**config.mk**
```make
export PLATFORM = asap7
export DESIGN_NAME = div_sign_ctrl
export DESIGN_NICKNAME = d
export VERILOG_FILES = /design/src/rtl/div_pkg.sv /design/src/rtl/div_sign_ctrl_cond_neg.sv /design/src/rtl/div_sign_ctrl.sv
export SDC_FILE = /design/constraint.sdc
export NUM_CORES = 1
export LEC_CHECK = 0
export BUFFER_PORTS_ARGS = -buffer_cell BUFx2_ASAP7_75t_R
export CAP_MARGIN = 15
export CORE_MARGIN = 1
export CORE_UTILIZATION = 40
export CORNER = BC
export CTS_CLUSTER_SIZE = 10
export DETAILED_ROUTE_END_ITERATION = 10
export PLACE_DENSITY_LB_ADDON = 0.1
export SETUP_SLACK_MARGIN = 10.0
export SYNTH_ARGS = -nofsm -noshare
export SYNTH_HDL_FRONTEND = slang
export SYNTH_SLANG_ARGS = --single-unit
```
**constraint.sdc**
```tcl
# times in ps, capacitances in fF
create_clock -name clk -period 725 [get_ports clk]
set_input_delay 145 -clock clk [delete_from_list [all_inputs] [get_ports clk]]
set_output_delay 145 -clock clk [all_outputs]
set_load 0.5 [all_outputs]
```
**src/rtl/div_pkg.sv**
```systemverilog
// Shared definitions for the divider front-end and the unsigned divider core.
package div_pkg;

    localparam int WIDTH        = 32;
    localparam int CORE_TIMEOUT = 80;

    localparam logic [WIDTH-1:0] INT_MIN  = {1'b1, {(WIDTH-1){1'b0}}};
    localparam logic [WIDTH-1:0] ALL_ONES = {WIDTH{1'b1}};

    typedef enum logic [2:0] {
        ST_IDLE  = 3'd0,
        ST_PREP  = 3'd1,
        ST_ISSUE = 3'd2,
        ST_WAIT  = 3'd3,
        ST_FIX   = 3'd4,
        ST_OUT   = 3'd5
    } state_t;

endpackage

```
**src/rtl/div_sign_ctrl_cond_neg.sv**
```systemverilog
// Conditional two's-complement negation: y = neg ? -x : x (mod 2^WIDTH).
module cond_neg #(
    parameter int WIDTH = 32
) (
    input  logic [WIDTH-1:0] x,
    input  logic             neg,
    output logic [WIDTH-1:0] y
);

    assign y = neg ? (~x + {{(WIDTH-1){1'b0}}, 1'b1}) : x;

endmodule

```
**src/rtl/div_sign_ctrl.sv**
```systemverilog
// Signed/unsigned divide front-end: screens div-by-zero and signed overflow,
// feeds operand magnitudes to the unsigned core and restores result signs.
module div_sign_ctrl
    import div_pkg::*;
#(
    parameter int WIDTH        = div_pkg::WIDTH,
    parameter int CORE_TIMEOUT = div_pkg::CORE_TIMEOUT
) (
    input  logic             clk,
    input  logic             rst,
    input  logic             in_valid,
    output logic             in_ready,
    input  logic             in_signed,
    input  logic [WIDTH-1:0] in_dividend,
    input  logic [WIDTH-1:0] in_divisor,
    output logic             core_start,
    output logic [WIDTH-1:0] core_dividend,
    output logic [WIDTH-1:0] core_divisor,
    input  logic             core_done,
    input  logic [WIDTH-1:0] core_quotient,
    input  logic [WIDTH-1:0] core_remainder,
    output logic             out_valid,
    input  logic             out_ready,
    output logic [WIDTH-1:0] out_quotient,
    output logic [WIDTH-1:0] out_remainder,
    output logic             out_div0,
    output logic             out_ovf,
    output logic             out_timeout
);

    localparam int CNT_W = $clog2(CORE_TIMEOUT);
    localparam logic [CNT_W-1:0] CNT_LAST = CNT_W'(CORE_TIMEOUT - 1);
    localparam logic [WIDTH-1:0] MIN_V    = {1'b1, {(WIDTH-1){1'b0}}};
    localparam logic [WIDTH-1:0] ONES_V   = {WIDTH{1'b1}};
    localparam logic [WIDTH-1:0] ZERO_V   = {WIDTH{1'b0}};

    state_t             state_q, state_d;
    logic [WIDTH-1:0]   a_q, a_d, b_q, b_d;
    logic               sgn_q, sgn_d;
    logic               neg_quo_q, neg_quo_d, neg_rem_q, neg_rem_d;
    logic [WIDTH-1:0]   uq_q, uq_d, ur_q, ur_d;
    logic [CNT_W-1:0]   cnt_q, cnt_d;
    logic               core_start_q, core_start_d;
    logic [WIDTH-1:0]   core_dvd_q, core_dvd_d, core_dvs_q, core_dvs_d;
    logic               out_valid_q, out_valid_d;
    logic [WIDTH-1:0]   out_quo_q, out_quo_d, out_rem_q, out_rem_d;
    logic               div0_q, div0_d, ovf_q, ovf_d, tmo_q, tmo_d;

    logic [WIDTH-1:0]   mag_a_s, mag_b_s, fix_q_s, fix_r_s;

    cond_neg #(.WIDTH(WIDTH)) u_mag_a (.x(a_q),  .neg(sgn_q & a_q[WIDTH-1]), .y(mag_a_s));
    cond_neg #(.WIDTH(WIDTH)) u_mag_b (.x(b_q),  .neg(sgn_q & b_q[WIDTH-1]), .y(mag_b_s));
    cond_neg #(.WIDTH(WIDTH)) u_fix_q (.x(uq_q), .neg(neg_quo_q),           .y(fix_q_s));
    cond_neg #(.WIDTH(WIDTH)) u_fix_r (.x(ur_q), .neg(neg_rem_q),           .y(fix_r_s));

    assign in_ready      = rst && (state_q == ST_IDLE);
    assign core_start    = core_start_q;
    assign core_dividend = core_dvd_q;
    assign core_divisor  = core_dvs_q;
    assign out_valid     = out_valid_q;
    assign out_quotient  = out_quo_q;
    assign out_remainder = out_rem_q;
    assign out_div0      = div0_q;
    assign out_ovf       = ovf_q;
    assign out_timeout   = tmo_q;

    // Next-state and datapath update for the request sequencer.
    always_comb begin
        state_d      = state_q;
        a_d          = a_q;
        b_d          = b_q;
        sgn_d        = sgn_q;
        neg_quo_d    = neg_quo_q;
        neg_rem_d    = neg_rem_q;
        uq_d         = uq_q;
        ur_d         = ur_q;
        cnt_d        = cnt_q;
        core_start_d = 1'b0;
        core_dvd_d   = core_dvd_q;
        core_dvs_d   = core_dvs_q;
        out_valid_d  = out_valid_q;
        out_quo_d    = out_quo_q;
        out_rem_d    = out_rem_q;
        div0_d       = div0_q;
        ovf_d        = ovf_q;
        tmo_d        = tmo_q;

        case (state_q)
            ST_IDLE: begin
                if (in_valid) begin
                    a_d       = in_dividend;
                    b_d       = in_divisor;
                    sgn_d     = in_signed;
                    neg_quo_d = in_signed & (in_dividend[WIDTH-1] ^ in_divisor[WIDTH-1]);
                    neg_rem_d = in_signed & in_dividend[WIDTH-1];
                    state_d   = ST_PREP;
                end else begin
                    state_d   = ST_IDLE;
                end
            end
            ST_PREP: begin
                if (b_q == ZERO_V) begin
                    out_quo_d   = ONES_V;
                    out_rem_d   = a_q;
                    div0_d      = 1'b1;
                    out_valid_d = 1'b1;
                    state_d     = ST_OUT;
                end else if (sgn_q && (a_q == MIN_V) && (b_q == ONES_V)) begin
                    out_quo_d   = MIN_V;
                    out_rem_d   = ZERO_V;
                    ovf_d       = 1'b1;
                    out_valid_d = 1'b1;
                    state_d     = ST_OUT;
                end else begin
                    core_dvd_d   = mag_a_s;
                    core_dvs_d   = mag_b_s;
                    core_start_d = 1'b1;
                    state_d      = ST_ISSUE;
                end
            end
            ST_ISSUE: begin
                cnt_d   = {CNT_W{1'b0}};
                state_d = ST_WAIT;
            end
            ST_WAIT: begin
                // A core answer on the last budget cycle still wins over the abort.
                if (core_done) begin
                    uq_d    = core_quotient;
                    ur_d    = core_remainder;
                    state_d = ST_FIX;
                end else if (cnt_q == CNT_LAST) begin
                    out_quo_d   = ONES_V;
                    out_rem_d   = a_q;
                    tmo_d       = 1'b1;
                    out_valid_d = 1'b1;
                    state_d     = ST_OUT;
                end else begin
                    cnt_d = cnt_q + CNT_W'(1);
                end
            end
            ST_FIX: begin
                out_quo_d   = fix_q_s;
                out_rem_d   = fix_r_s;
                out_valid_d = 1'b1;
                state_d     = ST_OUT;
            end
            ST_OUT: begin
                if (out_ready) begin
                    out_valid_d = 1'b0;
                    div0_d      = 1'b0;
                    ovf_d       = 1'b0;
                    tmo_d       = 1'b0;
                    state_d     = ST_IDLE;
                end else begin
                    state_d     = ST_OUT;
                end
            end
            default: begin
                state_d = ST_IDLE;
            end
        endcase
    end

    // State and datapath registers with synchronous active-low reset.
    always_ff @(posedge clk) begin
        if (!rst) begin
            state_q      <= ST_IDLE;
            a_q          <= {WIDTH{1'b0}};
            b_q          <= {WIDTH{1'b0}};
            sgn_q        <= 1'b0;
            neg_quo_q    <= 1'b0;
            neg_rem_q    <= 1'b0;
            uq_q         <= {WIDTH{1'b0}};
            ur_q         <= {WIDTH{1'b0}};
            cnt_q        <= {CNT_W{1'b0}};
            core_start_q <= 1'b0;
            core_dvd_q   <= {WIDTH{1'b0}};
            core_dvs_q   <= {WIDTH{1'b0}};
            out_valid_q  <= 1'b0;
            out_quo_q    <= {WIDTH{1'b0}};
            out_rem_q    <= {WIDTH{1'b0}};
            div0_q       <= 1'b0;
            ovf_q        <= 1'b0;
            tmo_q        <= 1'b0;
        end else begin
            state_q      <= state_d;
            a_q          <= a_d;
            b_q          <= b_d;
            sgn_q        <= sgn_d;
            neg_quo_q    <= neg_quo_d;
            neg_rem_q    <= neg_rem_d;
            uq_q         <= uq_d;
            ur_q         <= ur_d;
            cnt_q        <= cnt_d;
            core_start_q <= core_start_d;
            core_dvd_q   <= core_dvd_d;
            core_dvs_q   <= core_dvs_d;
            out_valid_q  <= out_valid_d;
            out_quo_q    <= out_quo_d;
            out_rem_q    <= out_rem_d;
            div0_q       <= div0_d;
            ovf_q        <= ovf_d;
            tmo_q        <= tmo_d;
        end
    end

endmodule

```
**asap7_excerpts/config.mk**
```make
# From asap7/config.mk (excerpt)
# The design's config.mk overrides what is set with ?=.
export DONT_USE_CELLS          = *x1p*_ASAP7* *xp*_ASAP7*
export DONT_USE_CELLS          += SDF* ICG*
export PLACE_DENSITY ?= 0.60
export MIN_ROUTING_LAYER       ?= M2
export MIN_CLK_ROUTING_LAYER   ?= M4
export MAX_ROUTING_LAYER       ?= M7
```
**asap7_excerpts/tech.lef**
```lef
# From asap7/lef/asap7_tech_1x_201209.lef (excerpt)
LAYER M1
  TYPE ROUTING ;
  DIRECTION VERTICAL ;
  PITCH 0.036 ;
  WIDTH 0.018 ;
END M1
LAYER M2
  TYPE ROUTING ;
  DIRECTION HORIZONTAL ;
  WIDTH 0.018 ;
  PITCH 0.045 0.036 ;
END M2
LAYER M3
  TYPE ROUTING ;
  DIRECTION VERTICAL ;
  PITCH 0.036 ;
  WIDTH 0.018 ;
END M3
LAYER M4
  TYPE ROUTING ;
  DIRECTION HORIZONTAL ;
  PITCH 0.048 ;
  WIDTH 0.024 ;
END M4
LAYER M5
  TYPE ROUTING ;
  DIRECTION VERTICAL ;
  PITCH 0.048 ;
  WIDTH 0.024 ;
END M5
LAYER M6
  TYPE ROUTING ;
  DIRECTION HORIZONTAL ;
  PITCH 0.064 ;
  WIDTH 0.032 ;
END M6
LAYER M7
  TYPE ROUTING ;
  DIRECTION VERTICAL ;
  PITCH 0.064 ;
  WIDTH 0.032 ;
  TYPE ROUTING ;
  DIRECTION VERTICAL ;
END M7
# From asap7/lef/asap7sc7p5t_28_R_1x_220121a.lef (excerpt)
SITE asap7sc7p5t
  CLASS CORE ;
  SIZE 0.054 BY 0.270 ;
END asap7sc7p5t
```
**asap7_excerpts/setRC.tcl**
```tcl
# From asap7/setRC.tcl (excerpt)
# kohm/um and fF/um, for estimates until the routed wires are extracted.
set_layer_rc -layer M2 -resistance 4.62311E-02 -capacitance 1.84542E-01
set_layer_rc -layer M3 -resistance 3.63251E-02 -capacitance 1.53955E-01
set_layer_rc -layer M4 -resistance 2.03083E-02 -capacitance 1.89434E-01
set_layer_rc -layer M5 -resistance 1.93005E-02 -capacitance 1.71593E-01
set_layer_rc -layer M6 -resistance 1.18619E-02 -capacitance 1.76146E-01
set_layer_rc -layer M7 -resistance 1.25311E-02 -capacitance 1.47030E-01
set_wire_rc -signal -resistance 3.23151E-02 -capacitance 1.73323E-01
set_wire_rc -clock -resistance 5.13971E-02 -capacitance 1.44549E-01
```
**asap7_excerpts/cells.lib**
```liberty
/* An excerpt, not the whole library; the values are those that the flow read. Cells: for some kinds
   of gate, the type with the most total area after synthesis of run 1. Some cells of the worst
   setup path after synthesis of run 1 are included. Some of that path's arcs have their delay
   table, with only the index points near the path's slews and loads. Units and nominal conditions,
   the same in each file, are given once. Other cells, attributes and tables are omitted. */
/* asap7/lib/NLDM/asap7sc7p5t_INVBUF_RVT_FF_nldm_220122.lib.gz */
library (asap7sc7p5t_INVBUF_RVT_FF_nldm_211120) {
  delay_model : table_lookup;
  capacitive_load_unit (1,ff);
  leakage_power_unit : "1pW";
  time_unit : "1ps";
  voltage_unit : "1V";
  input_threshold_pct_fall : 50;
  input_threshold_pct_rise : 50;
  nom_temperature : 0;
  nom_voltage : 0.77;
  output_threshold_pct_fall : 50;
  output_threshold_pct_rise : 50;
  slew_lower_threshold_pct_fall : 10;
  slew_lower_threshold_pct_rise : 10;
  slew_upper_threshold_pct_fall : 90;
  slew_upper_threshold_pct_rise : 90;
  operating_conditions (PVT_0P77V_0C) {
    process : 1;
    temperature : 0;
    voltage : 0.77;
  }
  lu_table_template (delay_template_7x7_x1) {
    variable_1 : input_net_transition;
    variable_2 : total_output_net_capacitance;
  }
  cell (BUFx2_ASAP7_75t_R) {
    area : 0.0729;
    pin (Y) {
      direction : output;
      function : "A";
      timing () {
        related_pin : "A";
        timing_sense : positive_unate;
        timing_type : combinational;
        cell_fall (delay_template_7x7_x1) {
          index_1 ("5, 10, 20");
          index_2 ("2.88, 5.76, 11.52");
          values ( \
            "15.6055, 19.421, 26.363", \
            "17.2451, 21.0313, 27.9712", \
            "20.3794, 24.1683, 31.066" \
          );
        }
      }
    }
    pin (A) {
      direction : input;
      capacitance : 0.577042;
      rise_capacitance : 0.577042;
      fall_capacitance : 0.576706;
    }
  }
}
/* asap7/lib/NLDM/asap7sc7p5t_OA_RVT_FF_nldm_211120.lib.gz */
library (asap7sc7p5t_OA_RVT_FF_nldm_211120) {
  cell (OA211x2_ASAP7_75t_R) {
    area : 0.11664;
    leakage_power () {
      value : 109.87;
    }
    pin (Y) {
      direction : output;
      function : "(A1 * B * C) + (A2 * B * C)";
    }
    pin (A1) {
      direction : input;
      capacitance : 0.541166;
      rise_capacitance : 0.536639;
      fall_capacitance : 0.541166;
    }
    pin (A2) {
      direction : input;
      capacitance : 0.570419;
      rise_capacitance : 0.570067;
      fall_capacitance : 0.570419;
    }
    pin (B) {
      direction : input;
      capacitance : 0.437017;
      rise_capacitance : 0.437017;
      fall_capacitance : 0.430291;
    }
    pin (C) {
      direction : input;
      capacitance : 0.447261;
      rise_capacitance : 0.447261;
      fall_capacitance : 0.439142;
    }
  }
}
/* asap7/lib/NLDM/asap7sc7p5t_SIMPLE_RVT_FF_nldm_211120.lib.gz */
library (asap7sc7p5t_SIMPLE_RVT_FF_nldm_250407) {
  lu_table_template (delay_template_7x7) {
    variable_1 : input_net_transition;
    variable_2 : total_output_net_capacitance;
  }
  cell (AND2x2_ASAP7_75t_R) {
    area : 0.08748;
    pin (Y) {
      direction : output;
      function : "(A * B)";
      timing () {
        related_pin : "A";
        timing_sense : positive_unate;
        timing_type : combinational;
        cell_fall (delay_template_7x7) {
          index_1 ("5, 10, 20");
          index_2 ("1.44, 2.88");
          values ( \
            "14.7889, 17.0451", \
            "16.4898, 18.7461", \
            "19.8157, 22.0731" \
          );
        }
      }
    }
    pin (A) {
      direction : input;
      capacitance : 0.565527;
      rise_capacitance : 0.565527;
      fall_capacitance : 0.554236;
    }
    pin (B) {
      direction : input;
      capacitance : 0.577011;
      rise_capacitance : 0.576139;
      fall_capacitance : 0.577011;
    }
  }
  cell (NAND2x1_ASAP7_75t_R) {
    area : 0.08748;
    cell_leakage_power : 73.0228;
    leakage_power () {
      value : 73.0228;
    }
    pin (Y) {
      direction : output;
      function : "(!A) + (!B)";
    }
    pin (A) {
      direction : input;
      capacitance : 1.07898;
      rise_capacitance : 1.07898;
      fall_capacitance : 1.04531;
    }
    pin (B) {
      direction : input;
      capacitance : 1.08055;
      rise_capacitance : 1.07894;
      fall_capacitance : 1.08055;
    }
  }
  cell (XOR2x2_ASAP7_75t_R) {
    area : 0.16038;
    cell_leakage_power : 157.72;
    leakage_power () {
      value : 157.72;
    }
    pin (Y) {
      direction : output;
      function : "(A * !B) + (!A * B)";
    }
    pin (A) {
      direction : input;
      capacitance : 0.995826;
      rise_capacitance : 0.918719;
      fall_capacitance : 0.995826;
    }
    pin (B) {
      direction : input;
      capacitance : 1.08174;
      rise_capacitance : 1.08174;
      fall_capacitance : 1.0752;
    }
  }
}
/* asap7/lib/NLDM/asap7sc7p5t_SEQ_RVT_FF_nldm_220123.lib */
library (asap7sc7p5t_SEQ_RVT_FF_nldm_220123) {
  cell (DFFHQNx1_ASAP7_75t_R) {
    area : 0.2916;
    leakage_power () {
      value : 150.698;
    }
    pin (QN) {
      direction : output;
      function : "IQN";
    }
    pin (CLK) {
      direction : input;
      capacitance : 0.52201;
      rise_capacitance : 0.517449;
      fall_capacitance : 0.52201;
    }
    pin (D) {
      direction : input;
      capacitance : 0.62135;
      rise_capacitance : 0.62135;
      fall_capacitance : 0.619256;
    }
    ff (IQN,IQNN) {
      clocked_on : "CLK";
      next_state : "!D";
    }
  }
}
```
== Word-level counts from Yosys, hierarchy flattened ==
Cells that the tools add are included.

* Register bits: 274
* Input bits: 134
* Output and inout port bits: 134
* Logic and storage cells: 109

* Add/subtract/negate cells: 5
* Equality and inequality tests: 17
* Multiplexer cells: 36
* Bitwise gates (word level): 13
* Reduce and logical (&&, ||, !) cells: 20

{| class="wikitable"
|+ Operator list
! operator !! number
|-
| $mux W32 || 12
|-
| $pmux W32 S3 || 2
|-
| $add A32 B1 Y32 const B || 4
|-
| $not A32 Y32 || 4
|-
| $eq A32 B32 Y1 const B || 2
|-
| $logic_not A32 Y1 || 1
|-
| $pmux W3 S6 || 1
|-
| $mux W3 || 5
|-
| $mux W7 || 2
|-
| $ne A2 B2 Y1 const B || 7
|-
| $pmux W7 S2 || 1
|-
| $reduce_and A4 Y1 || 3
|-
| $mux W1 || 9
|-
| $reduce_and A3 Y1 || 3
|-
| $add A7 B1 Y7 const B || 1
|-
| $eq A7 B7 Y1 const B || 1
|-
| $eq A3 B2 Y1 const B || 2
|-
| $eq A3 B3 Y1 const B || 2
|-
| $ne A3 B3 Y1 const B || 2
|-
| $pmux W1 S2 || 3
|-
| $reduce_bool A2 Y1 || 3
|-
| $reduce_and A5 Y1 || 1
|-
| $and A1 B1 Y1 || 4
|-
| $not A1 Y1 || 4
|-
| other kinds (9) || 12
|}

== Longest topological paths before layout ==
Gate-level depths: netlist of run 1.

* Word-level depth: 6
* Gate-level depth with buffers: 11
* Gate-level depth less buffers: 7

== Hierarchy ==
A second synthesis of run 1 with hierarchy kept.

* Cells, all modules: 1988
* Area total of the unflattened synthesis: 243.005 um^2

{| class="wikitable"
|+ By module, submodules not included
! module !! times used !! cells an instance !! area an instance (um^2) !! sequential area each (um^2)
|-
| div_sign_ctrl || 1 || 1556 || 189.759 || 79.898
|-
| cond_neg || 4 || 108 || 13.312 || 0.000
|}

== Worst setup path before layout of run 1 ==
No wires, ideal clock.

* Path kind: input-to-output
* From: in rst
* To: out in_ready
* Arrival time: 203.0 ps
* Required time: 580.0 ps
* Slack: 377.0 ps
* Stages on the path: 3
* Path buffers: 2
* Path through: BUFx2 -> BUFx2 -> AND2x2

* Cells in the longest elaborated chain, start to end: 1

{| class="wikitable"
|+ RTL lines
! item !! RTL line !! text
|-
| from (decl) || div_sign_ctrl.sv:10 || <nowiki>input logic rst,</nowiki>
|-
| $logic_and A1 B1 Y1 || div_sign_ctrl.sv:56 || <nowiki>assign in_ready = rst && (state_q == ST_IDLE);</nowiki>
|-
| to (decl) || div_sign_ctrl.sv:12 || <nowiki>output logic in_ready,</nowiki>
|}

Every way passes these cells.

== Final worst setup path of run 1 ==
* From: reg a_q[31]
* To: reg out_rem_q[19], in the netlist out_remainder[19]

* Cells in the longest elaborated chain, start to end: 5

{| class="wikitable"
|+ RTL lines
! item !! RTL line !! text
|-
| from (decl) || div_sign_ctrl.sv:38 || <nowiki>logic [WIDTH-1:0] a_q, a_d, b_q, b_d;</nowiki>
|-
| from (signal assigned) || div_sign_ctrl.sv:168 || <nowiki>a_q <= {WIDTH{1'b0}};</nowiki>
|-
| $eq A32 B32 Y1 || div_sign_ctrl.sv:108 || <nowiki>end else if (sgn_q && (a_q == MIN_V) && (b_q == ONES_V)) begin</nowiki>
|-
| $logic_and A1 B1 Y1 (2 in a row) || div_sign_ctrl.sv:108 ||
|-
| $ne A3 B3 Y1 (no source line) || n/a ||
|-
| $reduce_and A4 Y1 (no source line) || n/a ||
|-
| to (signal assigned) || div_sign_ctrl.sv:181 || <nowiki>out_rem_q <= {WIDTH{1'b0}};</nowiki>
|-
| to (signal assigned) || div_sign_ctrl.sv:200 || <nowiki>out_rem_q <= out_rem_d;</nowiki>
|-
| to (decl) || div_sign_ctrl.sv:46 || <nowiki>logic [WIDTH-1:0] out_quo_q, out_quo_d, out_rem_q, out_rem_d;</nowiki>
|}

Every way passes these cells.
A chain may end at the register's enable or synchronous reset.

== The excerpt's cells in the synthesized netlist of run 1 ==
{| class="wikitable"
|+ Instances and area
! cell !! number !! area (um^2)
|-
| DFFHQNx1 || 274 || 79.898
|-
| OA211x2 || 220 || 25.661
|-
| NAND2x1 || 159 || 13.909
|-
| XOR2x2 || 67 || 10.745
|-
| BUFx2 || 121 || 8.821
|-
| AND2x2 || 46 || 4.024
|-
| other types (26) || 712 || 71.194
|-
| all cells || 1599 || 214.253
|}

== Slew, load and delay along the worst setup path after synthesis of run 1 ==
No wires, ideal clock.

* Path kind: input-to-output
* Arrival at the input port: 145.0 ps

{| class="wikitable"
|+ Arc by arc
! cell !! pins !! transitions !! input transition (ps) !! fanout !! load (fF) !! arc delay (ps) !! output arrival (ps)
|-
| BUFx2 || A->Y || fall->fall || 0.0 || 10 || 5.77 || 17.8 || 162.8
|-
| BUFx2 || A->Y || fall->fall || 17.3 || 10 || 5.45 || 22.9 || 185.7
|-
| AND2x2 || A->Y || fall->fall || 16.7 || 1 || 0.50 || 17.2 || 203.0
|}

* Arrival time: 203.0 ps
* Required time: 580.0 ps
* Slack: 377.0 ps

==> results of run 1 <==
[per-layer routing]
metal	global-route usage, %	share of wire, %	routed length (um)	vias to the layer above
M1	-	-	-	6009
M2	23.3	41	2260	8666
M3	20.3	49	2670	732
M4	2.54	6.0	331	217
M5	2.74	4.3	236	2
M6	0	0.018	1	0
M7	0	0	0	-
[power groups by stage]
stage	Clock (mW)	Sequential, mW	Combinational (mW)
floorplan	0	0.798	0.482
global placement	0	0.824	0.580
detailed placement	0	0.823	0.582
CTS	0.616	0.809	0.585
global route	0.635	0.814	0.612
finish	0.607	0.809	0.583
[per-stage QoR]
stage | worst slack, ps | cells | area [sq um] | hold slack [ps]
after CTS | 290 | 1944 | 239 | 41.1
after global placement | 293 | 1911 | 229 | 40.4
after floorplan | 377 | 1599 | 214 | 39.0
after detailed placement | 294 | 1912 | 230 | 40.1
after global routing | 264 | 1944 | 239 | 41.7
final | 283 | 1944 | 239 | 40.9
[registers in the layout, indices dropped and copies added (netlist names), 3 cells and up]
signal         cells
a_q               32
b_q               32
core_dividend     32
core_divisor      32
out_quotient      32
out_remainder     32
uq_q              32
ur_q              32
cnt_q              7
state_q            3
[cell families after synthesis]
logic type | synth area share [%]
AND/OR/NAND/NOR | 20.0
XOR/XNOR | 8.61
flip-flops | 37.3
AO/OA/AOI/OAI | 26.1
buffers and inverters | 8.01
[placed cells by master (no fill, tap or decap), drive strengths merged]
cell	instances
AND2	47
AND3	61
AND4	60
AND5	14
AO21	90
AO22	4
AO31	1
AO32	6
AOI21	6
AOI211	31
AOI22	1
AOI221	33
BUF	309
DFFHQN	274
INV	153
NAND2	159
NOR2	23
NOR3	1
OA21	18
OA211	220
OA22	31
OAI21	13
OR2	17
OR3	72
OR4	10
OR5	5
XNOR2	48
XOR2	67
[area by class of cell]
type	instances	area (sq um)
Fill cell	2726	291
Multi-Input combinational cell	1038	117
Sequential cell	274	79.9
Timing Repair Buffer	278	20.7
Clock buffer	31	9.51
Inverter	152	6.66
Tap cell	170	4.96
Clock inverter	1	0.102
[worst max-delay path, stage by stage, from the launching register on]
cell      delay, ps
DFFHQNx1         52
OR4x1            31
OR5x1            32
OR5x1            32
OR4x1            37
NOR3x2           58
OAI21x1          77
BUFx3            54
AOI211x1         16
[path summary, 6_finish.rpt]
kind | start | end | cells past startpoint
worst max-delay path | a_q[31] | out_remainder[19] | 8
worst min-delay path | out_remainder[25] | out_remainder[25] | 1
worst max register to register | a_q[31] | out_remainder[19] | 8
worst min register to register | out_remainder[25] | out_remainder[25] | 1
==> key figures, run 1 <==
Run status
  • Status: finished clean

Pwr
  • Max rail drop VDD: 2.25 mV
  • Power share of the combinational group: 29.2%
  • Sw power: 0.586 mW
  • Leakage power: 157 nW
  • Seq pwr share: 40.5%
  • Clock Power Share: 30.4%
  • Design Power: 2.00 mW
  • P per Cell Area: 8360 nW/um^2
  • Sw Share: 29.3%
  • Power Internal: 1.41 mW

Yosys
  • Synth cell types: 32
  • Post-Syn Area: 214 sq um
  • Synth area leader: DFFHQNx1
  • Area share of the largest cell type after synthesis: 37.3%
  • Prevailing post-synth register cell: DFFHQNx1
  • Synth area leaders: DFFHQNx1 37%, OA211x2 12%, NAND2x1 6.5%
  • Net Count, Synth: 1733
  • Top cells by count, synth: 274 x DFFHQNx1, 220 x OA211x2, 159 x NAND2x1
  • Ys Warns: 1
  • Syn Inst Count: 1599
  • Post-synthesis sequential area ratio: 37.3%
  • Most numerous cell in the Yosys netlist: DFFHQNx1
  • Syn avg cell area: 0.134 sq um
  • Register bit total from synthesis: 274
  • Ys async rst share: 0%

Critical path
  • Critical path class: reg -> reg
  • Critical Path RT: 782 ps
  • Reg-to-reg setup timing slack: 283 ps
  • Crit. End Element: flip-flop
  • Crit-path max FO: 48
  • Crit path arrival time: 499 ps
  • Critical Path Source Type: flip-flop

Clocking
  • Clk buf depth: 3
  • Setup Buffers After CTS: 0
  • Hold-fix buffers, CTS: 0
  • Worst-skew pair later-pin latency: 77 ps
  • CTS H-tree depth: 1
  • Clk pin slew, worst setup/hold paths: 9 ps
  • CTS Buf Count: 31
  • Sink Count: 274
  • CTS root buf: BUFx8
  • TritonCTS clock tree: built
  • Post-CTS resize count: 0

STA
  • # setup viols final: 0
  • RSZ-0062 raised after global routing: false
  • Fin. Hold Viols: 0
  • Slew margin rel.: 4.97%
  • Fin Setup TNS: 0 ps
  • Final min period: 442 ps
  • Fmax: 2260 MHz
  • Clk_skew: 9.17 ps
  • Final Cycle Share: 61.0%
  • Worst slew pin tran: 304 ps
  • Final slew viol count: 0

Global route
  • Vias in the first global route: 14241
  • Total gr overflow: 0
  • Pin count of the biggest net entering global routing: 104
  • Tot GR Track Use: 10.0%
  • First-pass GRT wire length: 8140 um

Routing
  • Initial DRT Pass Iterations: 4
  • DRT Wirelength: 5500 um
  • Final ANT Viol Nets: 0
  • Vias: 15626
  • Wire length per cell: 2.83 um
  • Via density: 8.04
  • Residual DRC: 0
  • Initial DRC Count: 379

Flow run
  • MaxCap Viol Count: 0

Floorplanning
  • Row cnt: 85
  • Die Wd: 25.1 um
  • Starting density of the core: 40.4%
  • Ports: 268
  • Core area: 530 sq um
  • Die Area: 632 sq um
  • Die Ht: 25.1 um

Final layout
  • Ant. Diodes: 0
  • Nets: 1909
  • Area Overhead vs Synth: 11.6%
  • Fraction of layout cells with a size suffix above 1: 43.1%
  • Final core utilization: 45.1%

Worst hold path
  • Worst min path class: reg -> reg

Placement
  • Port Buf Inserts: 267
  • Dpl hpwl: 3900 um
  • GPL Wtd Cong: 0.556
Note: power is estimated with default switching activity, not from simulation.
==> run 2, diff against run 1 <==
==> constraint.sdc (replaced) <==
# times in ps, capacitances in fF
create_clock -name clk -period 360 [get_ports clk]
set_input_delay 72 -clock clk [delete_from_list [all_inputs] [get_ports clk]]
set_output_delay 72 -clock clk [all_outputs]
set_load 0.5 [all_outputs]
==> run 2 against run 1 <==
Clock skew is 0.38 ps higher. Sequential power is 100% higher. Sequential share of layout area is 0.28 points lower. Core utilization is 0.38 points higher. Global-route usage is 0.095 points higher. Worst setup slack worse by 270 ps. Cell area is 0.84% higher. Critical path type unchanged. Register-to-register slack worse by 270 ps. Hold slack worse by 25 ps. Largest power group unchanged.
==> key figures, run 2 (synthesis gave the netlist of run 1 again) <==
Final layout
  • Ant. Diodes: 0
  • Cell area after layout: 241 sq um
  • Final core utilization: 45.5%
  • Fill cells: 2705
  • Commonest non-fill, non-tap cell in the layout: DFFHQNx1
  • Fraction of layout cells with a size suffix above 1: 43.8%
  • Area Overhead vs Synth: 12.6%
  • Most frequent cells in the layout: 274 x DFFHQNx1, 266 x BUFx2, 220 x OA211x2, 156 x NAND2x1, 151 x INVx1
  • Nets: 1930
  • Finished Layout Cells: 1965

Worst hold path
  • Worst min path class: in -> reg

Clocking
  • Clk buf depth: 3
  • Worst-skew pair later-pin latency: 77 ps
  • CTS root buf: BUFx8
  • Hold-fix buffers, CTS: 0
  • CTS H-tree depth: 1
  • Post-CTS resize count: 0
  • Sink Count: 274
  • Setup Buffers After CTS: 0
  • Clk pin slew, worst setup/hold paths: 10 ps
  • TritonCTS clock tree: built
  • CTS Buf Count: 31

Routing
  • Initial DRT Pass Iterations: 6
  • Wire length per cell: 2.83 um
  • Vias: 15568
  • DR WL M4: 361 um
  • Initial DRC Count: 305
  • Routed M3 length: 2680 um
  • M2 WL: 2300 um
  • Residual DRC: 0
  • Via density: 7.92
  • DRT Wirelength: 5570 um
  • Final ANT Viol Nets: 0

Run status
  • Status: finished clean

Global route
  • Vias in the first global route: 14107
  • Pin count of the biggest net entering global routing: 126
  • Tot GR Track Use: 10.1%
  • Total gr overflow: 0
  • First-pass GRT wire length: 8200 um

Critical path
  • Crit-path max FO: 85
  • Critical Path Source Type: flip-flop
  • Crit path arrival time: 407 ps
  • Crit. End Element: flip-flop
  • Critical path class: reg -> reg
  • Critical Path RT: 423 ps

Placement
  • Place WS: 47.9 ps
  • Port Buf Inserts: 267
  • GPL Wtd Cong: 0.559
  • Dpl cells: 1933
  • Area after DPL: 232 sq um
  • Dpl hpwl: 3940 um

Floorplanning
  • Core area: 530 sq um
  • Die Wd: 25.1 um
  • Die Area: 632 sq um
  • Row cnt: 85
  • Ports: 268
  • Die Ht: 25.1 um
  • Starting density of the core: 40.4%

STA
  • Final slew viol count: 0
  • Worst slew pin tran: 208 ps
  • Fin Setup TNS: 0 ps
  • Final Cycle Share: 95.3%
  • Fin. Hold Viols: 0
  • WHS: 15.8 ps
  • Setup ws final: 16.8 ps
  • # setup viols final: 0
  • Final min period: 343 ps
  • Clk_skew: 9.55 ps
  • Fmax: 2910 MHz
  • RSZ-0062 raised after global routing: false
  • Slew margin rel.: 35.1%

Pwr
  • Leakage power: 160 nW
  • Max rail drop VDD: 5.25 mV
  • P per Cell Area: 16800 nW/um^2
  • Design Power: 4.04 mW

Flow run
  • MaxCap Viol Count: 0
run 2: changes by cell type in the layout (fill, tap and decap cells not counted):
cell,change
BUFx10,-1
BUFx3,+17
BUFx6f,+5
run 2: cell type report:
type	count	area [sq um]	area share [%]
inverters	152	6.66	2.76
repair buffers	299	22.7	9.41
clock inverters	1	0.102	0.0423
multi-input cells	1038	117	48.7
flip-flops and latches	274	79.9	33.1
clock buffers	31	9.51	3.94
well taps	170	4.96	2.06
run 2: metal layers:
metal,global-route usage [%],vias to the layer above
M6,0,0
M2,23.8,8585
M7,0,-
M4,2.52,213
M1,-,6051
M5,2.66,2
M3,20.4,717
run 2: worst paths after layout:
| path | start | end | slack (ps) | depth (start not counted) |
|---|---|---|---|---|
| worst max register to register | b_q[1] | out_remainder[26] | 17 | 8 |
| worst max-delay path | b_q[1] | out_remainder[26] | 17 | 8 |
| worst min register to register | out_remainder[25] | out_remainder[25] | 40 | 1 |
| worst min-delay path | in_dividend[12] | a_q[12] | 16 | 2 |
run 2: critical path, cell delays in order, from the launching register on:
cell	delay [ps]
DFFHQNx1	52
AND4x1	42
AND4x1	29
AND4x1	41
NAND2x1	18
NAND2x2	18
BUFx6f	26
OA211x2	40
AOI211x1	9
run 2: power breakdown:
part | internal, mW | switching (mW)
clock network | 0.755 | 0.470
logic | 0.640 | 0.540
registers | 1.45 | 0.183
total | 2.85 | 1.19
==> run 3, diff against run 2 <==
--- a/config.mk
+++ b/config.mk
@@ -10,8 +10,10 @@
 export CORE_MARGIN = 1
 export CORE_UTILIZATION = 40
 export CORNER = BC
+export CTS_BUF_LIST = BUFx4_ASAP7_75t_R BUFx8_ASAP7_75t_R BUFx16f_ASAP7_75t_R
 export CTS_CLUSTER_SIZE = 10
 export DETAILED_ROUTE_END_ITERATION = 10
+export HOLD_SLACK_MARGIN = 6.0
 export PLACE_DENSITY_LB_ADDON = 0.1
 export SETUP_SLACK_MARGIN = 10.0
 export SYNTH_ARGS = -nofsm -noshare
==> constraint.sdc (replaced) <==
# times in ps, capacitances in fF
create_clock -name clk -period 280 [get_ports clk]
set_input_delay 56 -clock clk [delete_from_list [all_inputs] [get_ports clk]]
set_output_delay 56 -clock clk [all_outputs]
set_load 0.5 [all_outputs]
==> run 3 against run 2 <==
Routed wire length increased by 3.6%. Global-route usage is 0.36 points higher. Flip-flop and latch count unchanged. Die area unchanged. Clock power rose by 28%. Critical path depth up 1. Count of clock-buffer cells in the layout grew 1. Cell area is 8.9% higher. Sequential share of layout area is 2.7 points lower. Critical path type unchanged. Largest cell class unchanged. Largest power group unchanged.
==> key figures, run 3 (synthesis gave the netlist of run 1 again) <==
Final layout
  • Commonest non-fill, non-tap cell in the layout: BUFx2
  • Nets: 2152
  • Fill cells: 2735
  • Fraction of layout cells with a size suffix above 1: 50.1%
  • Ant. Diodes: 0
  • Area Overhead vs Synth: 22.6%
  • Final core utilization: 49.5%
  • Most frequent cells in the layout: 395 x BUFx2, 273 x DFFHQNx1, 220 x OA211x2, 156 x NAND2x1, 151 x INVx1

Clocking
  • CTS Buf Count: 31
  • Sink Count: 274
  • CTS H-tree depth: 1
  • Worst-skew pair later-pin latency: 76 ps
  • Clk pin slew, worst setup/hold paths: 10 ps
  • Clk buf depth: 3
  • TritonCTS clock tree: built
  • CTS root buf: BUFx8

Global route
  • Vias in the first global route: 15176
  • Pin count of the biggest net entering global routing: 55
  • Total gr overflow: 0
  • First-pass GRT wire length: 8550 um
  • Tot GR Track Use: 10.5%

Critical path
  • Critical Path Source Type: flip-flop
  • Critical Path RT: 337 ps
  • Crit path arrival time: 330 ps
  • Crit. End Element: flip-flop
  • Crit-path max FO: 16
  • Critical path class: reg -> reg

Floorplanning
  • Die Ht: 25.1 um
  • Die Wd: 25.1 um
  • Row cnt: 85
  • Core area: 530 sq um
  • Die Area: 632 sq um
  • Ports: 268
  • Starting density of the core: 40.4%

STA
  • Fin Setup TNS: 0 ps
  • Final slew viol count: 0
  • # setup viols final: 0
  • Final Cycle Share: 97.6%
  • Final min period: 273 ps
  • Fin. Hold Viols: 0
  • Worst slew pin tran: 104 ps
  • Clk_skew: 8.63 ps
  • RSZ-0062 raised after global routing: true
  • Slew margin rel.: 67.4%
  • Fmax: 3660 MHz

Routing
  • Via density: 7.76
  • Final ANT Viol Nets: 0
  • DRT Wirelength: 5770 um
  • Initial DRC Count: 378
  • Vias: 16981
  • Initial DRT Pass Iterations: 4
  • Residual DRC: 0
  • Wire length per cell: 2.64 um

Run status
  • Status: finished clean

Flow run
  • MaxCap Viol Count: 0

Placement
  • Port Buf Inserts: 267
  • GPL Wtd Cong: 0.561
  • Dpl hpwl: 4080 um

Worst hold path
  • Worst min path class: in -> reg

Pwr
  • Leakage power: 182 nW
  • P per Cell Area: 20500 nW/um^2
  • Design Power: 5.40 mW
  • Max rail drop VDD: 5.72 mV
==> run 3: cell types whose count changed in the layout (fill, tap and decap cells not counted), moves of 3 or more <==
cell,before,now
BUFx12f,0,10
BUFx2,266,395
BUFx16f,28,31
BUFx4f,0,3
BUFx3,26,87
BUFx6f,7,18
==> run 3: path summary, 6_finish.rpt <==
path / from / end / slack, ps / cells past startpoint
max: b_q[1] / out_remainder[30] / 7 / 9
min: core_quotient[29] / uq_q[29] / 12 / 3
max reg2reg: b_q[1] / out_remainder[30] / 7 / 9
min reg2reg: out_remainder[22] / out_remainder[22] / 41 / 1
==> run 3: worst max-delay path, stage by stage (launching register included) <==
cell	delay, ps
DFFHQNx2	41
BUFx3	18
AND4x2	27
AND4x1	27
AND4x2	33
AOI21x1	17
BUFx4f	28
OA22x2	21
OA211x2	28
AOI211x1	12
==> run 3: area by class of cell <==
type | count | area, sq um | area share (%)
Multi-Input combinational cell | 1039 | 118 | 44.7
Sequential cell | 274 | 79.9 | 30.4
Timing Repair Buffer | 520 | 43.9 | 16.7
Clock buffer | 32 | 9.61 | 3.66
Inverter | 152 | 6.66 | 2.54
Tap cell | 170 | 4.96 | 1.89
Clock inverter | 1 | 0.102 | 0.0389
==> run 3: metrics by stage <==
| stage | std cells | cell area (sq um) | hold WS [ps] | worst slack, ps |
|---|---|---|---|---|
| final | 2188 | 263 | 12.3 | 6.78 |
| after CTS | 2182 | 261 | 6.25 | 6.89 |
| after global routing | 2188 | 263 | 7.99 | 2.87 |
| after detailed placement | 2002 | 239 | 40.3 | 1.79 |
| after floorplan | 1599 | 215 | 39.0 | 11.0 |
| after global placement | 2002 | 239 | 40.5 | 5.89 |
==> run 3: metal layers <==
| metal | part of all wire, % | wire length, um | vias to the layer above | global-route usage [%] |
|---|---|---|---|---|
| M1 | - | - | 6497 | - |
| M2 | 45 | 2570 | 9428 | 27.2 |
| M3 | 44 | 2550 | 866 | 19.3 |
| M4 | 7.6 | 440 | 186 | 2.28 |
| M5 | 3.5 | 204 | 4 | 2.60 |
| M6 | 0 | 0 | 0 | 0 |
| M7 | 0 | 0 | - | 0 |
==> run 3: repair_timing <==
item / 4_1_cts / 5_1_grt
endpoints found under the hold margin: 126 / 0
cloned: 11 / 4
resized for setup: 27 / 11
setup buffers: 7 / 2
setup endpoints to repair: 89 / 113
hold buffers: 129 / 0
pin swaps: 8 / 16
==> run 3: power breakdown <==
part / switching [mW] / internal (mW)
registers: 0.158 / 1.87
clock network: 0.605 / 0.980
logic: 0.817 / 0.971
total: 1.58 / 3.82
